[src/rtl/aaxi_pkg.sv]
// aaxi_pkg: shared widths and arbiter state encoding for the aaxi bridge slice.
package aaxi_pkg;
  localparam int AAXI_AW = 30;
  localparam int AAXI_DW = 32;
  localparam int AAXI_SW = 4;
  typedef logic [0:0] state_t;
  localparam state_t IDLE = 1'b0;
  localparam state_t WAIT = 1'b1;
endpackage

[src/rtl/aaxi_rr_pick.sv]
// aaxi_rr_pick: combinational round-robin pick, first request after last.
module aaxi_rr_pick #(
  parameter int N  = 4,
  parameter int IW = 2
) (
  input  logic [N-1:0]  req,
  input  logic [IW-1:0] last,
  output logic [N-1:0]  gnt,
  output logic [IW-1:0] gnt_idx
);
  // Scanning farthest-first lets the nearest set bit overwrite earlier hits.
  always_comb begin
    gnt = '0;
    gnt_idx = '0;
    for (int k = N; k >= 1; k--) begin
      if (req[(int'(last) + k) % N]) begin
        gnt = '0;
        gnt[(int'(last) + k) % N] = 1'b1;
        gnt_idx = IW'((int'(last) + k) % N);
      end
    end
  end
endmodule

[src/rtl/aaxi_bridge_arbiter.sv]
// aaxi_bridge_arbiter: shares the bridge slave side among N requesters, one transaction at a time.
// AAXI_ARB_PRIO_EN gives requester 0 absolute priority; others stay round robin.
module aaxi_bridge_arbiter
  import aaxi_pkg::*;
#(
  parameter int N  = 4,
  parameter int IW = 2
) (
  input  logic                 s_clk,
  input  logic                 rst_n,
  input  logic [N-1:0]         rq_avalid,
  output logic [N-1:0]         rq_aready,
  input  logic [N-1:0]         rq_awe,
  input  logic [N*AAXI_AW-1:0] rq_aaddr,
  input  logic [N*AAXI_DW-1:0] rq_adata,
  input  logic [N*AAXI_SW-1:0] rq_astrb,
  output logic [N-1:0]         rq_bvalid,
  output logic [AAXI_DW-1:0]   rq_bdata,
  output logic                 br_avalid,
  output logic                 br_awe,
  output logic [AAXI_AW-1:0]   br_aaddr,
  output logic [AAXI_DW-1:0]   br_adata,
  output logic [AAXI_SW-1:0]   br_astrb,
  input  logic                 br_bvalid,
  input  logic [AAXI_DW-1:0]   br_bdata,
  output logic [IW-1:0]        gnt_idx
);
  state_t state;
  logic [IW-1:0] last;
  logic [N-1:0] pick_gnt;
  logic [IW-1:0] pick_idx;
  logic upd_last;
`ifdef AAXI_ARB_PRIO_EN
  logic [N-1:0] rr_gnt;
  logic [IW-1:0] rr_idx;
  aaxi_rr_pick #(.N(N), .IW(IW)) u_pick (
    .req(rq_avalid & ~N'(1)), .last(last), .gnt(rr_gnt), .gnt_idx(rr_idx)
  );
  assign pick_gnt = rq_avalid[0] ? N'(1) : rr_gnt;
  assign pick_idx = rq_avalid[0] ? '0 : rr_idx;
  assign upd_last = gnt_idx != '0;
`else
  aaxi_rr_pick #(.N(N), .IW(IW)) u_pick (
    .req(rq_avalid), .last(last), .gnt(pick_gnt), .gnt_idx(pick_idx)
  );
  assign upd_last = 1'b1;
`endif
  assign rq_aready = (rst_n && state == IDLE) ? pick_gnt : '0;
  always_ff @(posedge s_clk or negedge rst_n) begin
    if (!rst_n) begin
      state <= IDLE;
      last <= IW'(N - 1);
      gnt_idx <= '0;
      rq_bvalid <= '0;
      rq_bdata <= '0;
      br_avalid <= 1'b0;
      br_awe <= 1'b0;
      br_aaddr <= '0;
      br_adata <= '0;
      br_astrb <= '0;
    end else begin
      rq_bvalid <= '0;
      br_avalid <= state == IDLE && |rq_avalid;
      if (state == IDLE && |rq_avalid) begin
        br_awe <= rq_awe[pick_idx];
        br_aaddr <= rq_aaddr[pick_idx*AAXI_AW +: AAXI_AW];
        br_adata <= rq_adata[pick_idx*AAXI_DW +: AAXI_DW];
        br_astrb <= rq_astrb[pick_idx*AAXI_SW +: AAXI_SW];
        gnt_idx <= pick_idx;
        state <= WAIT;
      end else if (state == WAIT && br_bvalid) begin
        rq_bvalid <= N'(1) << gnt_idx;
        rq_bdata <= br_bdata;
        last <= upd_last ? gnt_idx : last;
        state <= IDLE;
      end
    end
  end
endmodule

[config.mk]
export PLATFORM = asap7
export DESIGN_NAME = aaxi_bridge_arbiter
export DESIGN_NICKNAME = d
export VERILOG_FILES = /design/src/rtl/aaxi_pkg.sv /design/src/rtl/aaxi_rr_pick.sv /design/src/rtl/aaxi_bridge_arbiter.sv
export SDC_FILE = /design/constraint.sdc
export NUM_CORES = 1
export LEC_CHECK = 0
export ABC_AREA = 0
export ABC_CLOCK_PERIOD_IN_PS = 640
export BUFFER_PORTS_ARGS = -buffer_cell BUFx3_ASAP7_75t_R
export CAP_MARGIN = 10
export CORE_ASPECT_RATIO = 1.4
export CORE_MARGIN = 1
export CORE_UTILIZATION = 50
export CORNER = TC
export CTS_CLUSTER_SIZE = 8
export DETAILED_ROUTE_END_ITERATION = 7
export PLACE_DENSITY = 0.86
export SLEW_MARGIN = 25
export SYNTH_ARGS = -nofsm -noshare
export SYNTH_HDL_FRONTEND = slang
export SYNTH_SLANG_ARGS = --single-unit
[constraint.sdc]
# times in ps, capacitances in fF
create_clock -name s_clk -period 640 [get_ports s_clk]
set_clock_uncertainty 20 [all_clocks]
set_input_delay 32 -clock s_clk [delete_from_list [all_inputs] [get_ports s_clk]]
set_output_delay 32 -clock s_clk [all_outputs]
set_load 5 [all_outputs]
* After elaboration in Yosys (flattened, before gate mapping)
Cells that the tools add are included.
** Cells by class
- $mul :: 1
- Bitwise operators :: 6
- Reductions and logical operators :: 14
- Order comparisons :: 9
- Add/subtract/negate cells :: 4
- Mux-type cells :: 35
- Shift-type cells :: 4
** Operators with widths (number)
- $shiftx 128x8->32 :: 1
- $shiftx 120x8->30 :: 1
- $mux 4 :: 7
- $lt 3x4->1 const B :: 4
- $shiftx 16x5->4 :: 1
- $mux 1 :: 15
- $ge 3x1->1 const B :: 4
- $bmux 1 s2 :: 5
- $demux 1 s2 :: 4
- $mux 2 :: 4
- $reduce_or 2->1 :: 4
- $logic_and 1x1->1 :: 7
- $mul 2x4->6 const B :: 1
- $add 2x1->2 const B :: 2
- $add 2x2->2 const B :: 2
- $and 1x1->1 const A :: 4
- $reduce_or 4->1 :: 1
- $shl 1x2->4 const A :: 1
- $lt 2x3->1 const B :: 1
- $not 1->1 :: 2
- $reduce_and 2->1 :: 1
- $reduce_bool 2->1 :: 1
** Word-level totals
- Input port bits :: 307
- Output and inout bits :: 110
- Bits in registers :: 109
- Logic and storage cells :: 83

* Longest topological paths before layout
Gate-level depths: netlist (run 1).
- Word-level depth :: 12
- Mapped depth :: 10
- Gate-level depth less buffers :: 6

* Modules after synthesis
A second synthesis (run 1) with hierarchy kept.
** Second synthesis, totals
- Cells, all modules :: 817
- Area, all modules :: 129.966 µm²
** Modules (own cells, without submodules)
- aaxi_bridge_arbiter :: seq. area each 41.320 µm², cells each 786, area an instance 126.933 µm², instances 1
- aaxi_rr_pick :: seq. area each 0.000 µm², cells each 31, area an instance 3.033 µm², instances 1

* Worst setup path after synthesis (run 1)
OpenSTA, ideal clock, no wires.
- Path type :: register -> register
- Start :: register last[1]
- End :: register br_aaddr[11]
- Setup slack :: 325.8 ps
- Library setup time :: 19.6 ps
- Arrival time :: 274.6 ps
- Required time :: 600.4 ps
- Clock period less this slack :: 314.2 ps
- Buffers on the path :: 2
- Cell stages (with the launch flop) :: 8
- Path through :: DFFASRHQNx1 > INVx2 > AO221x1 > NAND2x1 > BUFx2 > BUFx2 > AO221x1 > OA211x2
** Between the ends
- Longest elaborated chain between the ends :: 10
- Elaborated cells on any way between the ends :: 22
- Those cells by class :: add/sub (4); mul (1); shift (1); mux (16)
** RTL lines
- start, declared :: line aaxi_bridge_arbiter.sv:29 : logic [IW-1:0] last;
- start signal, assigned :: line aaxi_bridge_arbiter.sv:52 : last <= IW'(N - 1);
- start signal, assigned :: line aaxi_bridge_arbiter.sv:74 : last <= upd_last ? gnt_idx : last;
- $add 2x1->2 :: line aaxi_rr_pick.sv:16, aaxi_rr_pick.sv:19
- $bmux 1 s2 :: line aaxi_rr_pick.sv:16 : if (req[(int'(last) + k) % N]) begin
- $mux 1 (implied by the code) (2 in series) :: line aaxi_rr_pick.sv:16
- $mux 2 (3 in series) :: line aaxi_rr_pick.sv:16
- $mux 2 * :: line aaxi_rr_pick.sv:16
- $mul 2x4->6 * :: line aaxi_bridge_arbiter.sv:66 : br_aaddr <= rq_aaddr[pick_idx*AAXI_AW +: AAXI_AW];
- $shiftx 120x8->30 * :: line aaxi_bridge_arbiter.sv:66
- end signal, assigned :: line aaxi_bridge_arbiter.sv:66
- end, declared :: line aaxi_bridge_arbiter.sv:21 : output logic [AAXI_AW-1:0] br_aaddr,
Mark *: on every way between the ends. The rest lies on a longest branch, timed or not. The select of a mux whose other input is x is not followed.
A chain may end at the register's enable or synchronous reset.

* Final worst setup path (run 1)
- Start :: register last[1]
- End :: register br_aaddr[5]
Same word-level chain as after synthesis.

==> results.md, run 1 <==
| Quantity | Value | Unit |
| --- | --- | --- |
| Crit-path max FO | 67 | - |
| Die Wd | 14.23 | microns |
| Stage delay of the slowest cell on the critical path | 89 | ps |
| Vias per std cell | 7.007 | - |
| Mean area per synthesized cell | 0.1292 | sq um |
| Count of mapped cells out of synthesis | 811 | - |
| Async S/R FF share, synth | 1.000 | - |
| Vias in the first global route | 11101 | - |
| Type of the worst min-delay path | in2reg | - |
| Layout cell share with drive strength beyond 1 | 0.6236 | - |
| DR WL/cell | 2.398 | microns |
| Total negative setup slack | 0 | ps |
| Global-route wire length before repair | 5.756 | mm |
| M2 capacity usage during global routing | 0.3238 | - |
| Cell leakage power | 138.5 | nW |
| Placement Rows | 63 | - |
| WP data arrival | 458 | ps |
| Effective utilization at floorplan | 0.5047 | - |
| Final hold slack | 4.876 | ps |
| Transition time of the tightest slew-check pin | 256.2 | ps |
| Count of max-cap constraint violations | 0 | - |
| CTS resizes | 0 | - |
| Synth area leader | DFFASRHQNx1 | - |
| Outcome | finished clean | - |
| H-tree Lvls | 3 | - |
| Final number of max-transition violations | 0 | - |
| Category of the most critical setup path | reg2reg | - |
| Maximum number of pins on one net before global-route repair | 74 | - |
| Fraction of the core area covered by cells at the end of the flow | 0.8354 | - |
| Height of the chip | 19.13 | microns |
| Cell area after layout | 173.4 | sq um |
| Number of top-level pins | 417 | - |
| Routed Antenna Nets | 0 | - |
| #FFs+latches synth | 109 | - |
| Critical Path End Type | flop | - |
| Final setup violation count | 0 | - |
| Global-route usage over all layers | 0.1696 | - |
| Period Utilization, post-route | 0.6564 | - |
| Number of clock sinks seen by CTS | 109 | - |
| Half-perimeter wire length after detailed placement | 2.457 | mm |
| Post-Synthesis Cell Area | 104.8 | sq um |
| Quantity of hold-fixing buffers added after cts | 283 | - |
| Total core area | 207.6 | sq um |
| Maximum buffer depth of the clock tree | 2 | - |
| Vias | 12479 | - |
| CTS tree | built | - |
| M4 global-route usage | 0.08096 | - |
| Unrepaired setup endpoints after global routing | false | - |
| Global-route M3 utilization | 0.3426 | - |
| Number of buffers created by CTS | 9 | - |
| Relative slew slack | 0.1994 | - |
| Sequential element share of the synthesized area | 0.3944 | - |
| Number of hold violations in the final report | 0 | - |
| Top cells by area in the synthesized netlist | DFFASRHQNx1, AO21x1, AND2x2, AO221x1, OA211x2 | - |
| Pre-antenna DRT Iters | 4 | - |
| Pwr per Cell Area | 6326 | nW/um^2 |
| Layer with the highest usage | M3 | - |
| Count of input and output buffers | 416 | - |
| Post-layout min period | 420.1 | ps |
| Iteration-0 DRC count of the detailed router | 449 | - |
| Top-area cell type share of the netlist area | 0.3944 | - |
| List of cells traversed by the critical path | INVx2 > AO221x1 > AOI21x1 > BUFx3 > AO21x1 > OA211x2 > BUFx2 | - |
| Layout Nets | 1957 | - |
| Routability congestion estimate | 0.6029 | - |
| Placement-stage cell area | 143.7 | sq um |
| Clock latency on the worst-skew pair | 72 | ps |
| Worst IR Drop VDD | 3.303 | mV |
| Top flip-flop cell by instance count after synthesis | DFFASRHQNx1 | - |
| Die area | 272.3 | sq um |
| Gr ovfl total | 0 | - |
| Type of element launching the critical path | flop | - |
| Worst path required time | 678 | ps |
| Post-CTS Setup Repair Bufs | 0 | - |
| Cell chosen for the clock root | BUFx4 | - |
| Area delta synth->final | 65.53 | % |
| Unique masters post-synth | 28 | - |
| Antenna diode instance count | 0 | - |
| Clock edge transition at the registers on the reported setup and hold paths | 36 | ps |
| Crit path max-delay cell type | DFFASRHQNx1 | - |
| Remaining design rule violation count | 0 | - |
| Total Routed Length | 4.270 | mm |
| Fmax | 2380 | MHz |
| Count of synthesis-stage warnings from yosys | 1 | - |
[state kept, by name, indices dropped and copies added, names as in the netlist]
signal and count:
rq_bdata 32, br_avalid 1, rq_bvalid 4, state 1, last 2, gnt_idx 2, br_awe 1, br_aaddr 30
br_astrb 4, br_adata 32
[routing by layer]
metal / wire (microns) / vias up
M5: 360 / 6
M4: 742 / 335
M2: 1026 / 6205
M6: 4 / 2
M7: 3 / -
M3: 2132 / 1536
M1: - / 4395
[power breakdown]
| group | switching (mW) | internal (mW) |
|---|---|---|
| combinational | 0.345 | 0.332 |
| clock | 0.0851 | 0.0352 |
| sequential | 0.0240 | 0.275 |
| total | 0.454 | 0.643 |
[logic make-up (layout without fill, tap and decap cells)]
kind of cell           Yosys count  after routing  synth area share
AOI/OAI and AO/OA              323            323            0.3306
buffers and inverters          191            927            0.1155
and+or+nand+nor                187            187            0.1591
DFF                            109            109            0.3944
other                            1            109         0.0004175
[cells in the mapped netlist, drive strengths merged (2+ instances only)]
cell type  count
AND2         135
AND3          35
AND4           2
AND5           2
AO21         173
AO22           2
AO221         69
BUF           80
DFFASRHQN    109
INV          111
NAND2          8
NOR2           2
OA21           6
OA211         68
OAI21          3
[cell usage in the layout (no fill, tap or decap), types with 3 or more instances in the layout]
master and n:
AND3x1 35, OA21x2 6, OA211x2 68, BUFx4 9, INVx1 109, NAND2x1 6, DFFASRHQNx1 109, AO21x1 172
OAI21x1 3, TIEHIx1 109, AO221x1 69, AND2x2 135, BUFx6f 3, BUFx3 426, BUFx2 369
[layout make-up]
cell class / count / area [sq um]
multi-input cells: 510 / 51.32
well taps: 126 / 3.674
clock buffers: 9 / 0.9185
tie cells: 109 / 4.768
repair buffers: 800 / 65.04
flip-flops and latches: 109 / 41.32
fillers: 728 / 34.16
inverters: 111 / 4.913
clock inverters: 7 / 1.473
[per-stage QoR]
stage	worst slack (ps)	total power, mW	cells
6_report	219.9	1.097	1781
2_1_floorplan	325.8	0.7124	919
4_1_cts	215.8	1.060	1693
3_3_place_gp	220.4	0.8703	1391
3_5_place_dp	239.6	0.8757	1394
5_1_grt	212.8	1.122	1781
[worst max-delay path: cells and delay by family, from the launching register on]
family / cells / cell delay (ps)
AOI/OAI and AO/OA: 4 / 133
buffers and inverters: 3 / 100
DFF: 1 / 89
[worst paths after layout]
path	startpoint	end	slack, ps	cells after the start
setup / recovery	last[1]	br_aaddr[5]	220	7
hold / removal	rq_adata[5]	br_adata[5]	5	4
setup reg to reg	last[1]	br_aaddr[5]	220	7
hold reg to reg	gnt_idx[0]	rq_bvalid[2]	43	1
max in group asynchronous	rst_n	br_adata[6]	520	5
min in group asynchronous	rst_n	gnt_idx[0]	14	5
Power figures use the tool's default switching activity.
==> run 2: changes to the inputs <==
Settings changed: ABC_CLOCK_PERIOD_IN_PS 640 to 340, CORE_UTILIZATION 50 to 44, PLACE_DENSITY 0.86 to 0.8.
Clock period 640 ps to 340 ps, I/O delays scaled along.
==> results.md, run 2 (synthesis gave the netlist of run 1 again) <==
| Quantity | Value | Unit |
| --- | --- | --- |
| Final number of max-transition violations | 0 | - |
| Global-route wire length before repair | 5.818 | mm |
| Commonest cells after routing, fill and taps aside | BUFx2, BUFx3, AO21x1 | - |
| Die area | 304.7 | sq um |
| Area delta synth->final | 86.36 | % |
| Relative slew slack | 0.5960 | - |
| Top Family by Delay on Critical Path | compound AO/OA/AOI/OAI gates | - |
| Unrepaired setup endpoints after global routing | true | - |
| Routed Antenna Nets | 0 | - |
| Type of element launching the critical path | flop | - |
| Clock latency on the worst-skew pair | 72 | ps |
| Number of buffers created by CTS | 9 | - |
| Failing checks | negative hold slack, negative setup slack | - |
| CTS tree | built | - |
| Gr ovfl total | 0 | - |
| Post-layout min period | 341.9 | ps |
| Period Utilization, post-route | 1.006 | - |
| Count of max-cap constraint violations | 0 | - |
| Layout Nets | 2239 | - |
| Total negative setup slack | -3.625 | ps |
| Reg area | 41.32 | sq um |
| Placement-stage cell area | 145.5 | sq um |
| Final Worst Setup Slack | -1.886 | ps |
| Pwr per Cell Area | 10900 | nW/um^2 |
| Placement Rows | 67 | - |
| Stage delay of the slowest cell on the critical path | 84 | ps |
| Routability congestion estimate | 0.5909 | - |
| Cell area after layout | 195.3 | sq um |
| Crit-path max FO | 58 | - |
| Half-perimeter wire length after detailed placement | 2.572 | mm |
| Combined area of the multi-input logic cells | 51.55 | sq um |
| Crit path max-delay cell type | DFFASRHQNx1 | - |
| Largest regs | br_adata x32, rq_bdata x32, br_aaddr x30 | - |
| Category of the most critical setup path | reg2reg | - |
| Worst path required time | 391 | ps |
| H-tree Lvls | 3 | - |
| Worst IR Drop VDD | 3.886 | mV |
| Vias per std cell | 6.965 | - |
| Maximum number of pins on one net before global-route repair | 78 | - |
| Crit path top cell by count | AO221x1 | - |
| Effective utilization at floorplan | 0.4450 | - |
| Iteration-0 DRC count of the detailed router | 435 | - |
| WP data arrival | 393 | ps |
| Global-route usage over all layers | 0.1525 | - |
| M2 Routed Length | 1.194 | mm |
| Number of top-level pins | 417 | - |
| Routed wl M3 | 2.616 | mm |
| M4 wire length | 818 | microns |
| Leading cell type in the layout, fill and taps excluded | BUFx2 | - |
| Vias | 14424 | - |
| Height of the chip | 20.26 | microns |
| Number of hold violations in the final report | 36 | - |
| Total Routed Length | 5.034 | mm |
| Cell chosen for the clock root | BUFx4 | - |
| Antenna diode instance count | 0 | - |
| Remaining design rule violation count | 0 | - |
| Cell leakage power | 163.3 | nW |
| Transition time of the tightest slew-check pin | 129.3 | ps |
| Count of input and output buffers | 416 | - |
| Type of the worst min-delay path | in2reg | - |
| Critical Path End Type | flop | - |
| Clock edge transition at the registers on the reported setup and hold paths | 36 | ps |
| Final hold slack | -25.05 | ps |
| Layout cell share with drive strength beyond 1 | 0.6784 | - |
| Number of clock sinks seen by CTS | 109 | - |
| Fmax | 2925 | MHz |
| Pre-antenna DRT Iters | 5 | - |
| Total core area | 235.4 | sq um |
| Die Wd | 15.04 | microns |
| List of cells traversed by the critical path | AO221x1 > AO21x2 > BUFx8 > AO221x1 > BUFx2 > OA211x2 | - |
| Vias in the first global route | 11111 | - |
| Outcome | complete, but fails checks | - |
| DR WL/cell | 2.431 | microns |
| Final setup violation count | 2 | - |
| Number of buffers and inverters on the critical path | 2 | - |
| Count of fill cells added during filler insertion | 802 | - |
| Maximum buffer depth of the clock tree | 2 | - |
-- run 2: changes by cell type in the layout (fill, tap and decap cells not counted), sizes merged --
| cell | change |
|---|---|
| BUF | +282 |
-- run 2: per-layer routing --
metal,GRT usage,up-vias,share of wire
M1,-,4959,-
M6,0,0,0.00060
M2,0.2911,7115,0.24
M5,0.07733,10,0.079
M4,0.06699,419,0.16
M3,0.3135,1921,0.52
M7,0,-,0
-- run 2: area by class of cell --
| class | instances | share of cell area |
|---|---|---|
| Timing Repair Buffer | 1082 | 0.4424 |
| Inverter | 111 | 0.02516 |
| Sequential cell | 109 | 0.2116 |
| Clock inverter | 7 | 0.007617 |
| Tie cell | 109 | 0.02442 |
| Multi-Input combinational cell | 510 | 0.2640 |
| Clock buffer | 9 | 0.004704 |
| Tap cell | 134 | 0.02001 |
-- run 2: path summary, 6_finish.rpt --
path / cells past startpoint / slack [ps] / start / end
worst max-delay path: 6 / -2 / last[0] / br_adata[13]
min in group asynchronous: 7 / 21 / rst_n / rq_bvalid[0]
worst min register to register: 1 / 39 / gnt_idx[1] / rq_bvalid[1]
max in group asynchronous: 8 / 177 / rst_n / br_adata[5]
worst max register to register: 6 / -2 / last[0] / br_adata[13]
worst min-delay path: 3 / -25 / rq_aaddr[119] / br_aaddr[29]
-- run 2: what timing repair did --
item                       in CTS  in global routing
setup endpoints to repair       0                 42
hold endpoints to repair      216                 77
setup buffers                   0                  7
gates resized for setup         0                  9
hold buffers                  288                347
-- run 2: worst register-to-register path, stage by stage (launching register included) --
cell and delay, ps:
DFFASRHQNx1 84, AO221x1 50, AO21x2 34, BUFx8 37, AO221x1 64, BUFx2 19, OA211x2 34
-- run 2: metrics by stage --
step             util  setup WS [ps]  hold slack (ps)  power [mW]  cells
6_report       0.8294         -1.886           -25.05       2.129   2071
5_1_grt        0.8294         -14.00           -30.35       2.170   2071
4_1_cts        0.7173          1.846           -36.57       1.964   1717
3_5_place_dp   0.6179          24.60           -2.190       1.666   1413
3_3_place_gp   0.6179          29.54           -2.310       1.659   1413
2_1_floorplan       -          25.83           -29.67       1.341    919
-- run 2: where the power goes --
part	switching, mW	total, mW	internal [mW]
clock	0.159	0.224	0.0654
sequential	0.0469	0.564	0.517
combinational	0.681	1.34	0.660
total	0.886	2.13	1.24
==> run 3: changes to the inputs <==
Settings changed: REMOVE_ABC_BUFFERS set to 1.
==> results.md, run 3 (synthesis gave the netlist of run 1 again) <==
| Quantity | Value | Unit |
| --- | --- | --- |
| Gr ovfl total | 0 | - |
| Category of the most critical setup path | reg2reg | - |
| Placement Rows | 67 | - |
| Type of the worst min-delay path | in2reg | - |
| Global-route M3 utilization | 0.3081 | - |
| Global-route usage over all layers | 0.1487 | - |
| Fraction of the core area covered by cells at the end of the flow | 0.7876 | - |
| Transition time of the tightest slew-check pin | 217.9 | ps |
| Antenna diode instance count | 0 | - |
| Number of buffers created by CTS | 9 | - |
| List of cells traversed by the critical path | BUFx3 > AO221x1 > AO21x2 > BUFx6f > AO221x1 > OA211x2 > BUFx2 | - |
| Number of clock sinks seen by CTS | 109 | - |
| Launching instance or port of the critical path | last[0] | - |
| Worst IR Drop VDD | 3.974 | mV |
| Number of hold violations in the final report | 0 | - |
| Largest regs | br_adata x32, rq_bdata x32, br_aaddr x30 | - |
| Routed Antenna Nets | 0 | - |
| Layout cell share with drive strength beyond 1 | 0.6579 | - |
| Crit path top cell by count | AO221x1 | - |
| Vias per std cell | 6.860 | - |
| Final setup violation count | 1 | - |
| Routability congestion estimate | 0.5817 | - |
| Crit path max-delay cell type | DFFASRHQNx1 | - |
| WP data arrival | 387 | ps |
| Maximum number of pins on one net before global-route repair | 70 | - |
| Commonest cells after routing, fill and taps aside | BUFx2, BUFx3, AO21x1 | - |
| Crit-path max FO | 42 | - |
| H-tree Lvls | 3 | - |
| Vias | 13412 | - |
| Period Utilization, post-route | 1.002 | - |
| Pre-antenna DRT Iters | 5 | - |
| Clock latency on the worst-skew pair | 69 | ps |
| Failing checks | negative setup slack | - |
| Cell leakage power | 151.0 | nW |
| Total negative setup slack | -0.7708 | ps |
| Remaining design rule violation count | 0 | - |
| Outcome | complete, but fails checks | - |
| Pwr per Cell Area | 11160 | nW/um^2 |
| Unrepaired setup endpoints after global routing | true | - |
| Number of top-level pins | 417 | - |
| Critical Path End Type | flop | - |
| M4 global-route usage | 0.07799 | - |
| Fmax | 2935 | MHz |
| Maximum buffer depth of the clock tree | 2 | - |
| Final Worst Setup Slack | -0.7708 | ps |
| Type of element launching the critical path | flop | - |
| Clock edge transition at the registers on the reported setup and hold paths | 32 | ps |
| M2 capacity usage during global routing | 0.2738 | - |
| Global-route wire length before repair | 5.753 | mm |
| Total core area | 235.4 | sq um |
| Worst path required time | 387 | ps |
| Vias in the first global route | 11129 | - |
| CTS tree | built | - |
| Effective utilization at floorplan | 0.4450 | - |
| Total Routed Length | 4.569 | mm |
| Height of the chip | 20.26 | microns |
| Die area | 304.7 | sq um |
| DR WL/cell | 2.337 | microns |
| Die Wd | 15.04 | microns |
| Post-layout min period | 340.8 | ps |
| Post-layout power | 2.069 | mW |
| Half-perimeter wire length after detailed placement | 2.524 | mm |
| Iteration-0 DRC count of the detailed router | 437 | - |
| Count of input and output buffers | 416 | - |
| Leading cell type in the layout, fill and taps excluded | BUFx2 | - |
| Stage delay of the slowest cell on the critical path | 70 | ps |
| Layer with the highest usage | M3 | - |
| Area delta synth->final | 76.98 | % |
| Relative slew slack | 0.3190 | - |
| Final number of max-transition violations | 0 | - |
| R2r startpoint | last[0] | - |
| Hold Startpoint | rq_aaddr[55] | - |
| Cell chosen for the clock root | BUFx4 | - |
| Layout Nets | 2123 | - |
| Count of max-cap constraint violations | 0 | - |
run 3: cell count changes in the layout (fill, tap and decap cells not counted), sizes merged:
| cell | delta |
|---|---|
| CKINVDC | -3 |
| BUF | -114 |
| OR2 | +1 |
run 3: worst paths after layout:
path,end,slack (ps),depth (start not counted)
worst max register to register,br_adata[29],-0.8,7
max in group asynchronous,last[1],165,7
min in group asynchronous,br_aaddr[29],11,6
worst max-delay path,br_adata[29],-0.8,7
worst min register to register,rq_bvalid[2],45,1
worst min-delay path,br_aaddr[25],5,5
run 3: cell type report:
| cell class | count | area, sq um |
|---|---|---|
| inverter | 111 | 4.913 |
| clock inverter | 4 | 0.3499 |
| timing repair buffer | 965 | 77.33 |
| sequential | 109 | 41.32 |
| tap | 134 | 3.907 |
| tie | 109 | 4.768 |
| multi-input combinational | 511 | 51.44 |
| clock buffer | 12 | 1.400 |
| fill | 853 | 49.99 |
run 3: per-layer routing:
layer  part of all wire  routed length, microns  up-vias
M1                    -                       -     4728
M2                 0.25                    1127     6680
M3                 0.51                    2308     1659
M4                 0.17                     778      337
M5                0.077                     352        8
M6              0.00044                       2        0
M7                    0                       0        -
run 3: power by group:
| group | internal, mW | leakage, nW | switching, mW |
|---|---|---|---|
| clock | 0.0816 | 2.17 | 0.132 |
| combinational | 0.634 | 129 | 0.661 |
| sequential | 0.518 | 19.8 | 0.0419 |
run 3: worst max-delay path, delay by kind of cell, from the launching register on:
kind / cells / cell delay (ps)
DFF: 1 / 70
AOI/OAI and AO/OA: 4 / 153
buffers and inverters: 3 / 74
run 3: metrics by stage:
stage          setup WS (ps)  cell area, sq um  hold slack, ps  instances
2_1_floorplan         -337.9             102.3          -29.67        839
3_3_place_gp           29.74             144.8           1.073       1409
3_5_place_dp           25.18             144.8          0.7567       1409
4_1_cts                3.656             167.6          -31.08       1713
5_1_grt               -3.017             185.4           1.296       1955
6_report             -0.7708             185.4           4.807       1955
run 3: repair_timing:
item                                   in CTS  in global routing
resized for setup                           3                  3
gates cloned                                0                  1
pin swaps                                   0                  1
endpoints found under the hold margin     172                 68
setup endpoints to repair                   4                 21
setup buffers                               0                  5
hold buffers                              288                236
